<file path="config.mk">
export PLATFORM = asap7
export DESIGN_NAME = countdown_timer
export DESIGN_NICKNAME = d
export VERILOG_FILES = /design/src/rtl/countdown_pkg.sv /design/src/rtl/tick_gen.sv /design/src/rtl/countdown_timer.sv
export SDC_FILE = /design/constraint.sdc
export NUM_CORES = 1
export LEC_CHECK = 0
export BUFFER_PORTS_ARGS = -buffer_cell BUFx2_ASAP7_75t_R
export CORE_MARGIN = 3
export CORE_UTILIZATION = 45
export CORNER = TC
export DETAILED_ROUTE_END_ITERATION = 10
export PLACE_DENSITY = 0.67
export SLEW_MARGIN = 20
export SYNTH_ARGS = -nofsm -noshare
export SYNTH_HDL_FRONTEND = slang
export SYNTH_SLANG_ARGS = --single-unit
</file>
<file path="constraint.sdc">
# times in ps, capacitances in fF
create_clock -name clk -period 565 [get_ports clk]
set_clock_uncertainty 15 [all_clocks]
set_input_delay 56.5 -clock clk [delete_from_list [all_inputs] [get_ports clk]]
set_output_delay 56.5 -clock clk [all_outputs]
set_load 5 [all_outputs]
</file>
<file path="src/rtl/countdown_pkg.sv">
// countdown_pkg: shared types and constants for the countdown_timer block.
//   t_cd_state      - controller state encoding (2 bits)
//   CD_MIN_PRESCALE - smallest legal clock-cycles-per-tick value
package countdown_pkg;

    typedef enum logic [1:0] {
        IDLE  = 2'd0,
        RUN   = 2'd1,
        PAUSE = 2'd2,
        DONE  = 2'd3
    } t_cd_state;

    localparam int CD_MIN_PRESCALE = 1;

endpackage

</file>
<file path="src/rtl/tick_gen.sv">
// tick_gen: prescaler for countdown_timer. Emits a one-cycle tick every
// PRESCALE enabled cycles; the phase is held while en is low.
//   clk  - system clock, rising edge
//   rst  - asynchronous reset, active low
//   en   - advance the prescaler this cycle
//   clr  - restart the prescaler at phase 0 (wins over en)
//   tick - high in the enabled cycle where the phase is PRESCALE-1
module tick_gen #(
    parameter int PRESCALE = 1
) (
    input  logic clk,
    input  logic rst,
    input  logic en,
    input  logic clr,
    output logic tick
);

    // PRESCALE=1 still needs a 1-bit counter; it simply never leaves 0.
    localparam int CW = (PRESCALE > 1) ? $clog2(PRESCALE) : 1;
    localparam logic [CW-1:0] LAST = CW'(PRESCALE - 1);

    logic [CW-1:0] r_cnt;
    logic          w_last;

    assign w_last = (r_cnt == LAST);
    assign tick   = en && w_last;

    always_ff @(posedge clk or negedge rst) begin
        if (!rst) begin
            r_cnt <= '0;
        end else if (clr) begin
            r_cnt <= '0;
        end else if (en) begin
            r_cnt <= w_last ? '0 : r_cnt + 1'b1;
        end
    end

endmodule

</file>
<file path="src/rtl/countdown_timer.sv">
// countdown_timer: loadable down-counter with pause, abort and auto-reload.
//   clk       - system clock, rising edge
//   rst       - asynchronous reset, active low
//   load_val  - start value, sampled when a start is accepted
//   start     - begin countdown from IDLE or DONE
//   pause     - freeze count and prescaler while high
//   abort     - return to IDLE from any state
//   reload_en - at terminal count, reload instead of stopping
//   count     - current count
//   busy      - high in RUN or PAUSE
//   underflow - one-cycle pulse per terminal count
//   done      - high in DONE until start or abort
module countdown_timer
    import countdown_pkg::*;
#(
    parameter int WIDTH    = 8,
    parameter int PRESCALE = 1
) (
    input  logic             clk,
    input  logic             rst,
    input  logic [WIDTH-1:0] load_val,
    input  logic             start,
    input  logic             pause,
    input  logic             abort,
    input  logic             reload_en,
    output logic [WIDTH-1:0] count,
    output logic             busy,
    output logic             underflow,
    output logic             done
);

    if (PRESCALE < CD_MIN_PRESCALE) begin : g_bad_prescale
        $error("countdown_timer: PRESCALE must be >= %0d", CD_MIN_PRESCALE);
    end

    t_cd_state        r_state, w_state_nxt;
    logic [WIDTH-1:0] r_count, w_count_nxt;
    logic [WIDTH-1:0] r_reload, w_reload_nxt;
    logic             r_busy, r_underflow, w_underflow_nxt;
    logic             r_done, w_done_nxt;
    logic             w_tick, w_tick_en, w_tick_clr;

    tick_gen #(.PRESCALE(PRESCALE)) u_tick_gen (
        .clk  (clk),
        .rst  (rst),
        .en   (w_tick_en),
        .clr  (w_tick_clr),
        .tick (w_tick)
    );

    always_comb begin
        w_state_nxt     = r_state;
        w_count_nxt     = r_count;
        w_reload_nxt    = r_reload;
        w_underflow_nxt = 1'b0;
        w_done_nxt      = r_done;
        w_tick_en       = 1'b0;
        w_tick_clr      = 1'b0;

        if (abort) begin
            w_state_nxt = IDLE;
            w_count_nxt = '0;
            w_done_nxt  = 1'b0;
            w_tick_clr  = 1'b1;
        end else begin
            case (r_state)
                IDLE, DONE: begin
                    if (start) begin
                        w_count_nxt  = load_val;
                        w_reload_nxt = load_val;
                        w_tick_clr   = 1'b1;
                        if (load_val == '0) begin
                            w_state_nxt     = DONE;
                            w_underflow_nxt = 1'b1;
                            w_done_nxt      = 1'b1;
                        end else begin
                            w_state_nxt = RUN;
                            w_done_nxt  = 1'b0;
                        end
                    end
                end
                RUN, PAUSE: begin
                    if (pause) begin
                        w_state_nxt = PAUSE;
                    end else begin
                        // The cycle that leaves PAUSE counts as a run cycle,
                        // so every paused cycle delays the terminal count by
                        // exactly one cycle.
                        w_state_nxt = RUN;
                        w_tick_en   = 1'b1;
                        if (w_tick) begin
                            if (r_count > WIDTH'(1)) begin
                                w_count_nxt = r_count - 1'b1;
                            end else if (reload_en) begin
                                w_count_nxt     = r_reload;
                                w_underflow_nxt = 1'b1;
                            end else begin
                                w_count_nxt     = '0;
                                w_underflow_nxt = 1'b1;
                                w_done_nxt      = 1'b1;
                                w_state_nxt     = DONE;
                            end
                        end
                    end
                end
                default: w_state_nxt = IDLE;
            endcase
        end
    end

    always_ff @(posedge clk or negedge rst) begin
        if (!rst) begin
            r_state     <= IDLE;
            r_count     <= '0;
            r_reload    <= '0;
            r_busy      <= 1'b0;
            r_underflow <= 1'b0;
            r_done      <= 1'b0;
        end else begin
            r_state     <= w_state_nxt;
            r_count     <= w_count_nxt;
            r_reload    <= w_reload_nxt;
            r_busy      <= (w_state_nxt == RUN) || (w_state_nxt == PAUSE);
            r_underflow <= w_underflow_nxt;
            r_done      <= w_done_nxt;
        end
    end

    assign count     = r_count;
    assign busy      = r_busy;
    assign underflow = r_underflow;
    assign done      = r_done;

endmodule

</file>
# [After elaboration in Yosys (flattened, before gate mapping)]
# Index checks and enable logic that the tools add are counted.
[classes] add_sub_neg=2 order_cmp=1 n_eq_ne=10 muxes=38 bitwise=2 n_reduce_logical=10
[op_table] operator="two-way mux 8 bit" n=6
[op_table] operator="two-way mux 1 bit" n=21
[op_table] operator="one-hot mux 8 bit (2 select lines)" n=1
[op_table] operator="two-way mux 2 bit" n=7
[op_table] operator="inequality test 3 bit (second input constant)" n=4
[op_table] operator="greater-than comparator 8 x 1 -> 1 bit (second input constant)" n=1
[op_table] operator="logical NOT 8 bit" n=1
[op_table] operator="subtractor 8 x 1 -> 8 bit (second input constant)" n=1
[op_table] operator="== test 2 bit (second input constant)" n=3
[op_table] operator="AND reduction 3 bit" n=2
[op_table] operator="AND reduction 5 bit" n=1
[op_table] operator="== test 2 x 1 -> 1 bit (second input constant)" n=2
[op_table] operator="one-hot mux 1 bit (2 select lines)" n=2
[op_table] operator="one-hot mux 2 bit (2 select lines)" n=1
[op_table] operator="OR reduction 2 bit" n=2
[op_table] operator="inequality test 3 x 2 -> 1 bit (second input constant)" n=1
[op_table] operator="logical NOT 2 bit" n=1
[op_table] operator="inverter 1 bit" n=2
[op_table] operator="nonzero test 2 bit" n=1
[op_table] operator="adder 1 bit (second input constant)" n=1
[op_table] operator="logical AND 1 bit" n=1
[op_table] operator="logical OR 1 bit" n=1
[word_totals] regBits=22 wordCells=70

# [Depth between registers and ports, before layout]
# Gate-level depths: netlist of run 1.
[depth] ltp_word=11 mapped_depth=7 depth_no_buf=5

# [By module]
# Synthesis of run 1 repeated with hierarchy kept, for this count alone.
[hier_totals] cells_unflattened=160 area_unflattened_um2=22.191
[modules_own_cells] module="countdown_timer" n_inst=1 cells_per_inst=159 area_each_um2=22.118 seq_area_each_um2=7.961
[modules_own_cells] module="tick_gen" n_inst=1 cells_per_inst=1 area_each_um2=0.073 seq_area_each_um2=0.000

# [Least setup slack after synthesis of run 1]
# OpenSTA, ideal clock, no wires.
[synth_timing] path_type="register -> register" startpoint="register r_count[0] (netlist: count[0])" endpoint="register r_count[5] (netlist: count[5])" arrival_ps=219.8 path_slack_ps=302.2 path_stages_with_launch=6 n_path_buf=0 path_cell_list="DFFASRHQNx1 AND4x2 AND2x4 XNOR2x2 OA211x2 OAI22x1"
[synth_via] elab_chain_len=6 elab_cells_between_ends=7
[synth_lines] item="start: declaration" line_no="countdown_timer.sv:37" source="logic [WIDTH-1:0] r_count, w_count_nxt;"
[synth_lines] item="start signal: assignment" line_no="countdown_timer.sv:121" source="r_count <= w_count_nxt;"
[synth_lines] item="subtractor 8 x 1 -> 8 bit or greater-than comparator 8 x 1 -> 1 bit (tied branches)" line_no="countdown_timer.sv:93, countdown_timer.sv:92"
[synth_lines] item="two-way mux 8 bit (*)" line_no="countdown_timer.sv:92" source="if (r_count > WIDTH'(1)) begin"
[synth_lines] item="two-way mux 8 bit (*)" line_no="countdown_timer.sv:91" source="if (w_tick) begin"
[synth_lines] item="two-way mux 8 bit (*)" line_no="countdown_timer.sv:83" source="if (pause) begin"
[synth_lines] item="one-hot mux 8 bit (2 select lines) (*)" line_no="countdown_timer.sv:66" source="case (r_state)"
[synth_lines] item="two-way mux 8 bit (*)" line_no="countdown_timer.sv:60" source="if (abort) begin"
# Mark *: on every way between the ends. The rest lies on a longest branch, timed or not. The select of a mux whose other input is x is not followed.
# A chain may end at the register's enable or synchronous reset.

# [Worst setup path after layout of run 1]
[layout_timing] startpoint="register r_state[0]" endpoint="register r_reload[6]"
[layout_via] elab_chain_len=3 elab_cells_between_ends=4
[layout_lines] item="start: declaration" line_no="countdown_timer.sv:36" source="t_cd_state r_state, w_state_nxt;"
[layout_lines] item="start signal: assignment" line_no="countdown_timer.sv:120" source="r_state <= w_state_nxt;"
[layout_lines] item="== test 2 bit or logical NOT 2 bit (tied branches)" line_no="countdown_timer.sv:66"
[layout_lines] item="OR reduction 2 bit (*)" line_no="countdown_timer.sv:66"
[layout_lines] item="AND reduction 3 bit (no source line) (*)"
[layout_lines] item="end signal: assignment" line_no="countdown_timer.sv:122" source="r_reload <= w_reload_nxt;"
[layout_lines] item="end: declaration" line_no="countdown_timer.sv:38" source="logic [WIDTH-1:0] r_reload, w_reload_nxt;"
# Mark *: on every way between the ends. The rest lies on a longest branch, timed or not.

==> results of run 1 <==
==> cells by family (layout without fill, tap and decap cells) <==
family | after synthesis | in the layout
buffers and inverters | 29 | 49
DFF | 21 | 21
AOI/OAI and AO/OA | 39 | 39
xor gates and xnor gates | 4 | 4
other | 1 | 21
and+or+nand+nor | 55 | 55
==> metal layers <==
metal	up-vias	track usage	part of all wire
M1	563	-	-
M2	769	0.0687	0.39
M7	-	0	0
M5	0	0.0133	0.056
M3	78	0.0563	0.43
M6	0	0	0
M4	19	0.0167	0.13
==> flip-flops by register name, summed over array words and instances (netlist names) <==
| name | cells |
|---|---|
| r_state | 2 |
| done | 1 |
| r_reload | 8 |
| busy | 1 |
| count | 8 |
| underflow | 1 |
==> where the power goes <==
part,switching (mW),internal (mW),total (mW)
Combinational,0.0587,0.0539,0.113
Sequential,0.0140,0.0524,0.0664
Clock,0.0128,0.00724,0.0200
Total,0.0854,0.114,0.199
==> layout make-up <==
type                       count  area share
sequential                    21       0.333
timing repair buffer          24      0.0733
clock buffer                   4      0.0122
multi-input combinational     98       0.445
tie                           21      0.0385
tap                           48      0.0586
inverter                      21      0.0391
==> synthesized netlist by cell type <==
| cell type | n |
|---|---|
| OR4x1 | 3 |
| XOR2x2 | 2 |
| OAI21x1 | 5 |
| XNOR2x1 | 1 |
| BUFx3 | 2 |
| OR2x2 | 6 |
| NOR2x1 | 11 |
| OAI22x1 | 5 |
| AND4x1 | 2 |
| AO32x1 | 4 |
| INVx1 | 20 |
| TIEHIx1 | 1 |
| AND2x2 | 4 |
| DFFASRHQNx1 | 21 |
| NOR3x1 | 1 |
| INVx2 | 1 |
| BUFx4f | 1 |
| XNOR2x2 | 1 |
| AOI21x1 | 2 |
| AND3x2 | 1 |
| NAND2x1 | 6 |
| OA21x2 | 9 |
| OR3x1 | 7 |
| AND3x1 | 7 |
| OA211x2 | 7 |
| NOR3x2 | 2 |
| AND2x4 | 2 |
| BUFx6f | 4 |
| BUFx2 | 1 |
| AND4x2 | 2 |
| NAND2x2 | 1 |
| AO21x1 | 7 |
==> critical path: stages, from the launching register on <==
cell         delay [ps]
DFFASRHQNx1          93
XNOR2x1              62
AND3x1               89
OA21x2               42
==> worst max-delay path by stage <==
stage	to	depth (start not counted)
2_1_floorplan	count[5]$_DFFE_PN0P_	5
3_3_place_gp	r_reload[6]$_DFFE_PN0P_	3
3_5_place_dp	r_reload[6]$_DFFE_PN0P_	3
4_1_cts	r_reload[6]$_DFFE_PN0P_	3
5_1_grt	r_reload[6]$_DFFE_PN0P_	3
6_report	r_reload[6]$_DFFE_PN0P_	3
==> placed cells by master (no fill, tap or decap), types with 4 or more instances in the layout <==
cell and n:
AND2x2 4, NOR2x1 11, AO21x1 7, INVx1 20, OA211x2 7, OA21x2 9
BUFx2 28, OR3x1 7, TIEHIx1 21, OAI22x1 5, OAI21x1 5, AO32x1 4
DFFASRHQNx1 21, OR2x2 6, AND3x1 7, NAND2x1 6
==> flow_summary.yaml, run 1 <==
placement:
  numPortBuffers: 24
  gp_congestion: 0.525
  post-dp-hpwl_um: 354
  placedInstanceArea_sq_um: 23.6
  dp_cells: 233
  post-place-ws_ps: 251
sta:
  rsz0062_at_grt: "false"
  slew_violations: 0
  final_hold_viol_count: 0
  finalCriticalPeriod_ps: 320
  worst_slew_pin_slew_ps: 135
  final.period_utilization: 0.566
  setup_tns_ps: 0
  finalSetupViolCount: 0
  relSlewSlack: 0.578
  finalWorstSetupSlack_ps: 245
  worst_hold_slack_ps: 0.125
  clock.fmax_ghz: 3.13
synth:
  synth_compound_area_frac: 0.213
  synth-adder-area-share: 0
  synth.avg_cell_area_sq_um: 0.138
  synth_comb_area_leader: "simple AND/OR/NAND/NOR gates"
  synth_xor_area_frac: 0.0320
  synth_cell_types: 32
  yosysTopAreaCellShare: 0.388
  ys_ff_latch: 21
  yosysTopAreaCell: "DFFASRHQNx1"
  synth_seq_area_share: 0.388
  synth_area_leaders: "DFFASRHQNx1 39%, NOR2x1 4.7%, OA21x2 4.5%"
  yosys.area_share.simple: 0.274
  yosysWarningCount: 1
  syn_area_sq_um: 20.5
  synthCells: 149
clocking:
  tritoncts: "done"
  cts_resized: 0
  cts_buffer_depth: 2
  cts.root.buffer_cell: "BUFx2"
  worstSkewPairLatency_ps: 46
  cts.clk_slew.worst_paths_ps: 34
  numCtsBuffers: 3
  clock-sinks: 21
  ctsHoldBuffers: 0
  postCtsSetupBuffers: 0
  htreeDepth: 1
power_and_ir_drop:
  p_per_area_nw_per_um2: 8330
  ir_drop_uv: 1500
  p_leak_nw: 14.8
  finalPower_mw: 0.199
detailed_routing:
  drc: 0
  vias: 1429
  m4_length_um: 55
  wl_m2_um: 165
  wl_m3_um: 183
  finalWirelength_um: 428
  routedWlPerCell_um: 1.81
  detail_route.first_pass.iterations: 2
  initialDrtViolationCount: 40
  via_per_inst: 6.03
  postRouteAntennaNets: 0
critical_path:
  r2r_end: "r_reload[6]$_DFFE_PN0P_"
  worstSetupStartpoint: "r_state[0]$_DFF_PN0_"
  startpoint_type: "register"
  critPathCaptureType: "register"
  reg2reg_depth: 3
  worstReg2RegStart: "r_state[0]$_DFF_PN0_"
  worst-setup-path-type: "reg -> reg"
  crit_path_max_fanout: 16
  rrSetupSlack_ps: 245
  required_ps: 580
  arrival_ps: 335
cells_and_area:
  final_cells: 237
  antennaDiodeCount: 0
  fin_nets: 204
  finish.utilization: 0.550
  drive_above_1_share: 0.349
  nFillCells: 236
  multi_input_area_sq_um: 10.6
  area_delta_synth_final_pct: 16.4
  final_area_sq_um: 23.9
  seqCellArea_sq_um: 7.96
min_path:
  hold_class: "in -> async"
run:
  maxCapViolCount: 0
floorplanning:
  coreArea_sq_um: 43.4
  die_w_um: 12.8
  die_area_sq_um: 163
  die_h_um: 12.8
  start_util: 0.473
  rows: 24
  ios: 25
global_routing:
  grt_first_pass_wirelength_um: 670
  grt_max_degree: 22
  grt_overflow_total: 0
  grtUsageTotal: 0.0316
  grt_pass1_vias: 1348
status:
  status: "completed"
(Power assumes the default switching activity.)
==> run 2: changes to the inputs <==
==> constraint.sdc (replaced) <==
# times in ps, capacitances in fF
create_clock -name clk -period 322 [get_ports clk]
set_clock_uncertainty 15 [all_clocks]
set_input_delay 32.2 -clock clk [delete_from_list [all_inputs] [get_ports clk]]
set_output_delay 32.2 -clock clk [all_outputs]
set_load 5 [all_outputs]
==> flow_summary.yaml, run 2 (synthesized netlist as in run 1, its figures left out) <==
status:
  status: "completed"
floorplanning:
  coreArea_sq_um: 43.4
  ios: 25
  die_w_um: 12.8
  rows: 24
  die_area_sq_um: 163
  die_h_um: 12.8
  start_util: 0.473
cells_and_area:
  final_common_cell: "BUFx2"
  most-common-layout-cells: "38 x BUFx2, 21 x DFFASRHQNx1, 21 x TIEHIx1"
  final_cells: 252
  drive_above_1_share: 0.397
  antennaDiodeCount: 0
  area_delta_synth_final_pct: 22.4
  nFillCells: 261
  fin_nets: 219
critical_path:
  path_delay_family: "flip-flops"
  r2r_end: "count[5]$_DFFE_PN0P_"
  cp_slowest_cell: "DFFASRHQNx1"
  cp.depth: 5
  arrival_ps: 298
  worstReg2RegStart: "count[1]$_DFFE_PN0P_"
  rrSetupSlack_ps: 37
  worst-setup-path-type: "reg -> reg"
  path_buf_inv: 0
  critPathCapture: "count[5]$_DFFE_PN0P_"
  crit_path_max_fanout: 8
  critPathCaptureType: "register"
  startpoint_type: "register"
  crit_chain: "AND4x2 -> AND2x4 -> XNOR2x2 -> OA211x2 -> OAI22x1"
  slowest_delay_ps: 91
  worstSetupStartpoint: "count[1]$_DFFE_PN0P_"
  required_ps: 336
  reg2reg_depth: 5
power_and_ir_drop:
  p_leak_nw: 16.3
  power.switching_mw: 0.152
  ir_drop_uv: 2880
  pwr-share-clk: 0.100
  comb_power_share: 0.585
  pwr-share-seq: 0.316
  p_int_mw: 0.207
  p_per_area_nw_per_um2: 14300
  netSwitchingFraction: 0.424
clocking:
  cts.clk_slew.worst_paths_ps: 36
  numCtsBuffers: 3
  clock-sinks: 21
  postCtsSetupBuffers: 0
  worstSkewPairLatency_ps: 48
  cts_buffer_depth: 2
  htreeDepth: 1
  cts.root.buffer_cell: "BUFx2"
  tritoncts: "done"
sta:
  finalCriticalPeriod_ps: 285
  rsz0062_at_grt: "false"
  final.period_utilization: 0.885
  relSlewSlack: 0.708
  slew_violations: 0
  finalSetupViolCount: 0
  final_hold_viol_count: 0
  setup_tns_ps: 0
  clock.fmax_ghz: 3.51
  worst_slew_pin_slew_ps: 93.3
  worst_hold_slack_ps: 1.15
detailed_routing:
  routedWlPerCell_um: 1.73
  detail_route.first_pass.iterations: 3
  drc: 0
  finalWirelength_um: 437
  via_per_inst: 6.00
  vias: 1513
  initialDrtViolationCount: 61
  postRouteAntennaNets: 0
global_routing:
  grt_pass1_vias: 1378
  grt_max_degree: 22
  grt_first_pass_wirelength_um: 680
  grtUsageTotal: 0.0326
  grt_overflow_total: 0
placement:
  post-dp-hpwl_um: 362
  numPortBuffers: 24
  gp_congestion: 0.499
  dp_cells: 238
run:
  maxCapViolCount: 0
min_path:
  hold_class: "in -> reg"
==> run 2: power by group through the flow <==
stage | sequential, mW | clock (mW) | combinational (mW)
2_1_floorplan | 0.111 | 0 | 0.183
3_3_place_gp | 0.115 | 0 | 0.207
3_5_place_dp | 0.116 | 0 | 0.208
4_1_cts | 0.113 | 0.0369 | 0.211
5_1_grt | 0.115 | 0.0390 | 0.220
6_report | 0.113 | 0.0358 | 0.210
==> run 2: layout make-up <==
| cell class | count | area [sq um] | share of cell area |
|---|---|---|---|
| clock buffers | 4 | 0.292 | 0.0116 |
| repair buffers | 39 | 2.97 | 0.118 |
| well taps | 48 | 1.40 | 0.0557 |
| flip-flops and latches | 21 | 7.96 | 0.317 |
| inverters | 21 | 0.933 | 0.0372 |
| tie cells | 21 | 0.919 | 0.0366 |
| multi-input cells | 98 | 10.6 | 0.423 |
==> run 2: worst register-to-register path, stage by stage, from the launching register on <==
cell         delay [ps]
DFFASRHQNx1          91
AND4x2               53
AND2x4               25
XNOR2x2              36
OA211x2              33
OAI22x1              15
==> run 2: routing by layer <==
metal / vias up / wire [um] / track usage
M5: 0 / 25 / 0.0145
M3: 93 / 185 / 0.0546
M6: 0 / 0 / 0
M1: 593 / - / -
M2: 809 / 167 / 0.0751
M4: 18 / 59 / 0.0164
M7: - / 0 / 0
==> run 2: per-stage QoR <==
stage               power [mW]  worst slack [ps]  utilization  area [sq um]
finish                   0.359              37.1        0.579          25.1
floorplan                0.294              59.2            -          21.4
global route             0.374              29.2        0.579          25.1
global placement         0.323              43.5        0.555          24.1
CTS                      0.361              37.7        0.579          25.1
detailed placement       0.324              39.7        0.555          24.1
==> run 2: what timing repair did <==
item                                   in CTS  in global routing
endpoints found under the hold margin      35                  0
hold buffers                               10                  0
resized for setup                           0                  0
setup endpoints to repair                   0                  0
==> run 2: worst min-delay path by stage <==
| stage | startpoint | end | slack [ps] | cells past startpoint |
|---|---|---|---|---|
| 2_1_floorplan | rst | busy$_DFF_PN0_ | -4 | 0 |
| 3_3_place_gp | rst | count[2]$_DFFE_PN0P_ | 35 | 1 |
| 3_5_place_dp | rst | count[0]$_DFFE_PN0P_ | 34 | 1 |
| 4_1_cts | abort | underflow$_DFF_PN0_ | 0.03 | 3 |
| 5_1_grt | abort | underflow$_DFF_PN0_ | 0.2 | 3 |
| 6_report | load_val[6] | r_reload[6]$_DFFE_PN0P_ | 1 | 4 |
==> run 3: changes to the inputs <==
==> constraint.sdc (replaced) <==
# times in ps, capacitances in fF
create_clock -name clk -period 322 [get_ports clk]
set_clock_uncertainty 15 [all_clocks]
set_input_delay 96.6 -clock clk [delete_from_list [all_inputs] [get_ports clk]]
set_output_delay 96.6 -clock clk [all_outputs]
set_load 5 [all_outputs]
==> flow_summary.yaml, run 3 (synthesized netlist as in run 1, its figures left out) <==
critical_path:
  cp_slowest_cell: "DFFASRHQNx1"
  crit_path_max_fanout: 5
  reg2reg_depth: 5
  arrival_ps: 194
  worst-setup-path-type: "reg -> out"
  required_ps: 210
  path_delay_family: "buffers and inverters"
  worstReg2RegStart: "r_state[0]$_DFF_PN0_"
  slowest_delay_ps: 68
  critPathCaptureType: "primary output"
  r2r_end: "done$_DFFE_PN0P_"
  path_buf_inv: 3
  crit_chain: "BUFx3 -> INVx1 -> BUFx2"
  startpoint_type: "register"
  rrSetupSlack_ps: 48
sta:
  relSlewSlack: 0.684
  finalCriticalPeriod_ps: 305
  slew_violations: 0
  rsz0062_at_grt: "false"
  final.period_utilization: 0.949
  worst_slew_pin_slew_ps: 101
  setup_tns_ps: 0
  clock.fmax_ghz: 3.27
  final_hold_viol_count: 0
  finalSetupViolCount: 0
detailed_routing:
  dr.max_layer_used: "M5"
  detail_route.first_pass.iterations: 3
  postRouteAntennaNets: 0
  via_per_inst: 6.11
  drc: 0
  initialDrtViolationCount: 33
  routedWlPerCell_um: 1.81
  m4_length_um: 51
  wl_m3_um: 187
  vias: 1484
  finalWirelength_um: 441
  wl_m2_um: 174
placement:
  dp_cells: 239
  gp_congestion: 0.525
  numPortBuffers: 24
  post-dp-hpwl_um: 370
clocking:
  cts.clk_slew.worst_paths_ps: 34
  htreeDepth: 1
  postCtsSetupBuffers: 0
  worstSkewPairLatency_ps: 47
  cts.root.buffer_cell: "BUFx2"
  cts_resized: 0
  cts_buffer_depth: 2
  clock-sinks: 21
  numCtsBuffers: 3
  ctsHoldBuffers: 0
  tritoncts: "done"
power_and_ir_drop:
  p_leak_nw: 15.6
  ir_drop_uv: 2550
  p_per_area_nw_per_um2: 14700
floorplanning:
  die_area_sq_um: 163
  coreArea_sq_um: 43.4
  die_h_um: 12.8
  start_util: 0.473
  rows: 24
  ios: 25
  die_w_um: 12.8
cells_and_area:
  multi_input_area_sq_um: 10.6
  nFillCells: 253
  most-common-layout-cells: "28 x BUFx2, 21 x DFFASRHQNx1, 21 x TIEHIx1"
  seqCellArea_sq_um: 7.96
  antennaDiodeCount: 0
  area_delta_synth_final_pct: 19.0
  final_cells: 243
  drive_above_1_share: 0.369
  fin_nets: 210
  final_common_cell: "BUFx2"
global_routing:
  grt_first_pass_wirelength_um: 698
  grt_max_degree: 22
  grtUsageTotal: 0.0332
  grt_overflow_total: 0
  grt_pass1_vias: 1396
min_path:
  hold_class: "in -> async"
run:
  maxCapViolCount: 0
status:
  status: "completed"
==> run 3: changes by cell type in the layout (fill, tap and decap cells not counted) <==
cell    delta
BUFx2     -10
BUFx3      +2
BUFx6f     -1
==> run 3: final cells by class <==
| class | instances | share of cell area |
|---|---|---|
| multi-input cells | 98 | 0.435 |
| flip-flops and latches | 21 | 0.326 |
| repair buffers | 30 | 0.0932 |
| well taps | 48 | 0.0573 |
| inverters | 21 | 0.0382 |
| tie cells | 21 | 0.0376 |
| clock buffers | 4 | 0.0119 |
==> run 3: layer usage <==
| layer | track usage | vias to the layer above |
|---|---|---|
| M7 | 0 | - |
| M6 | 0 | 0 |
| M5 | 0.0167 | 0 |
| M4 | 0.0162 | 15 |
| M3 | 0.0548 | 91 |
| M2 | 0.0763 | 804 |
| M1 | - | 574 |
==> run 3: worst reg2reg max path, stage delays in order (launching register included) <==
cell and delay [ps]:
DFFASRHQNx1 94, XOR2x2 45, AND2x2 27, OA21x2 34, OA21x2 33, NOR3x2 13
==> run 3: power by group <==
group          total [mW]  internal [mW]  switching (mW)
clock              0.0354         0.0127          0.0227
combinational       0.211          0.101           0.110
sequential          0.112         0.0919          0.0198
total               0.358          0.206           0.152
==> run 3: worst max-delay path by stage <==
| stage | from | endpoint | slack (ps) | cells after the start |
|---|---|---|---|---|
| 2_1_floorplan | abort | r_reload[5]$_DFFE_PN0P_ | 47 | 7 |
| 3_3_place_gp | load_val[7] | busy$_DFF_PN0_ | 33 | 6 |
| 3_5_place_dp | load_val[0] | busy$_DFF_PN0_ | 29 | 6 |
| 4_1_cts | count[0]$_DFFE_PN0P_ | count[0] | 15 | 3 |
| 5_1_grt | count[0]$_DFFE_PN0P_ | count[0] | 6 | 3 |
| 6_report | count[0]$_DFFE_PN0P_ | count[0] | 17 | 3 |
==> run 3: metrics by stage <==
stage | instance area (sq um) | power, mW | setup WS [ps] | hold slack, ps | util
after CTS | 24.4 | 0.360 | 14.7 | 41.1 | 0.563
after global routing | 24.4 | 0.374 | 6.32 | 37.8 | 0.563
after detailed placement | 24.1 | 0.325 | 28.9 | 55.4 | 0.556
after global placement | 24.1 | 0.324 | 32.6 | 54.2 | 0.556
after floorplan | 21.4 | 0.294 | 46.6 | 50.1 | -
final | 24.4 | 0.358 | 16.5 | 39.3 | 0.563
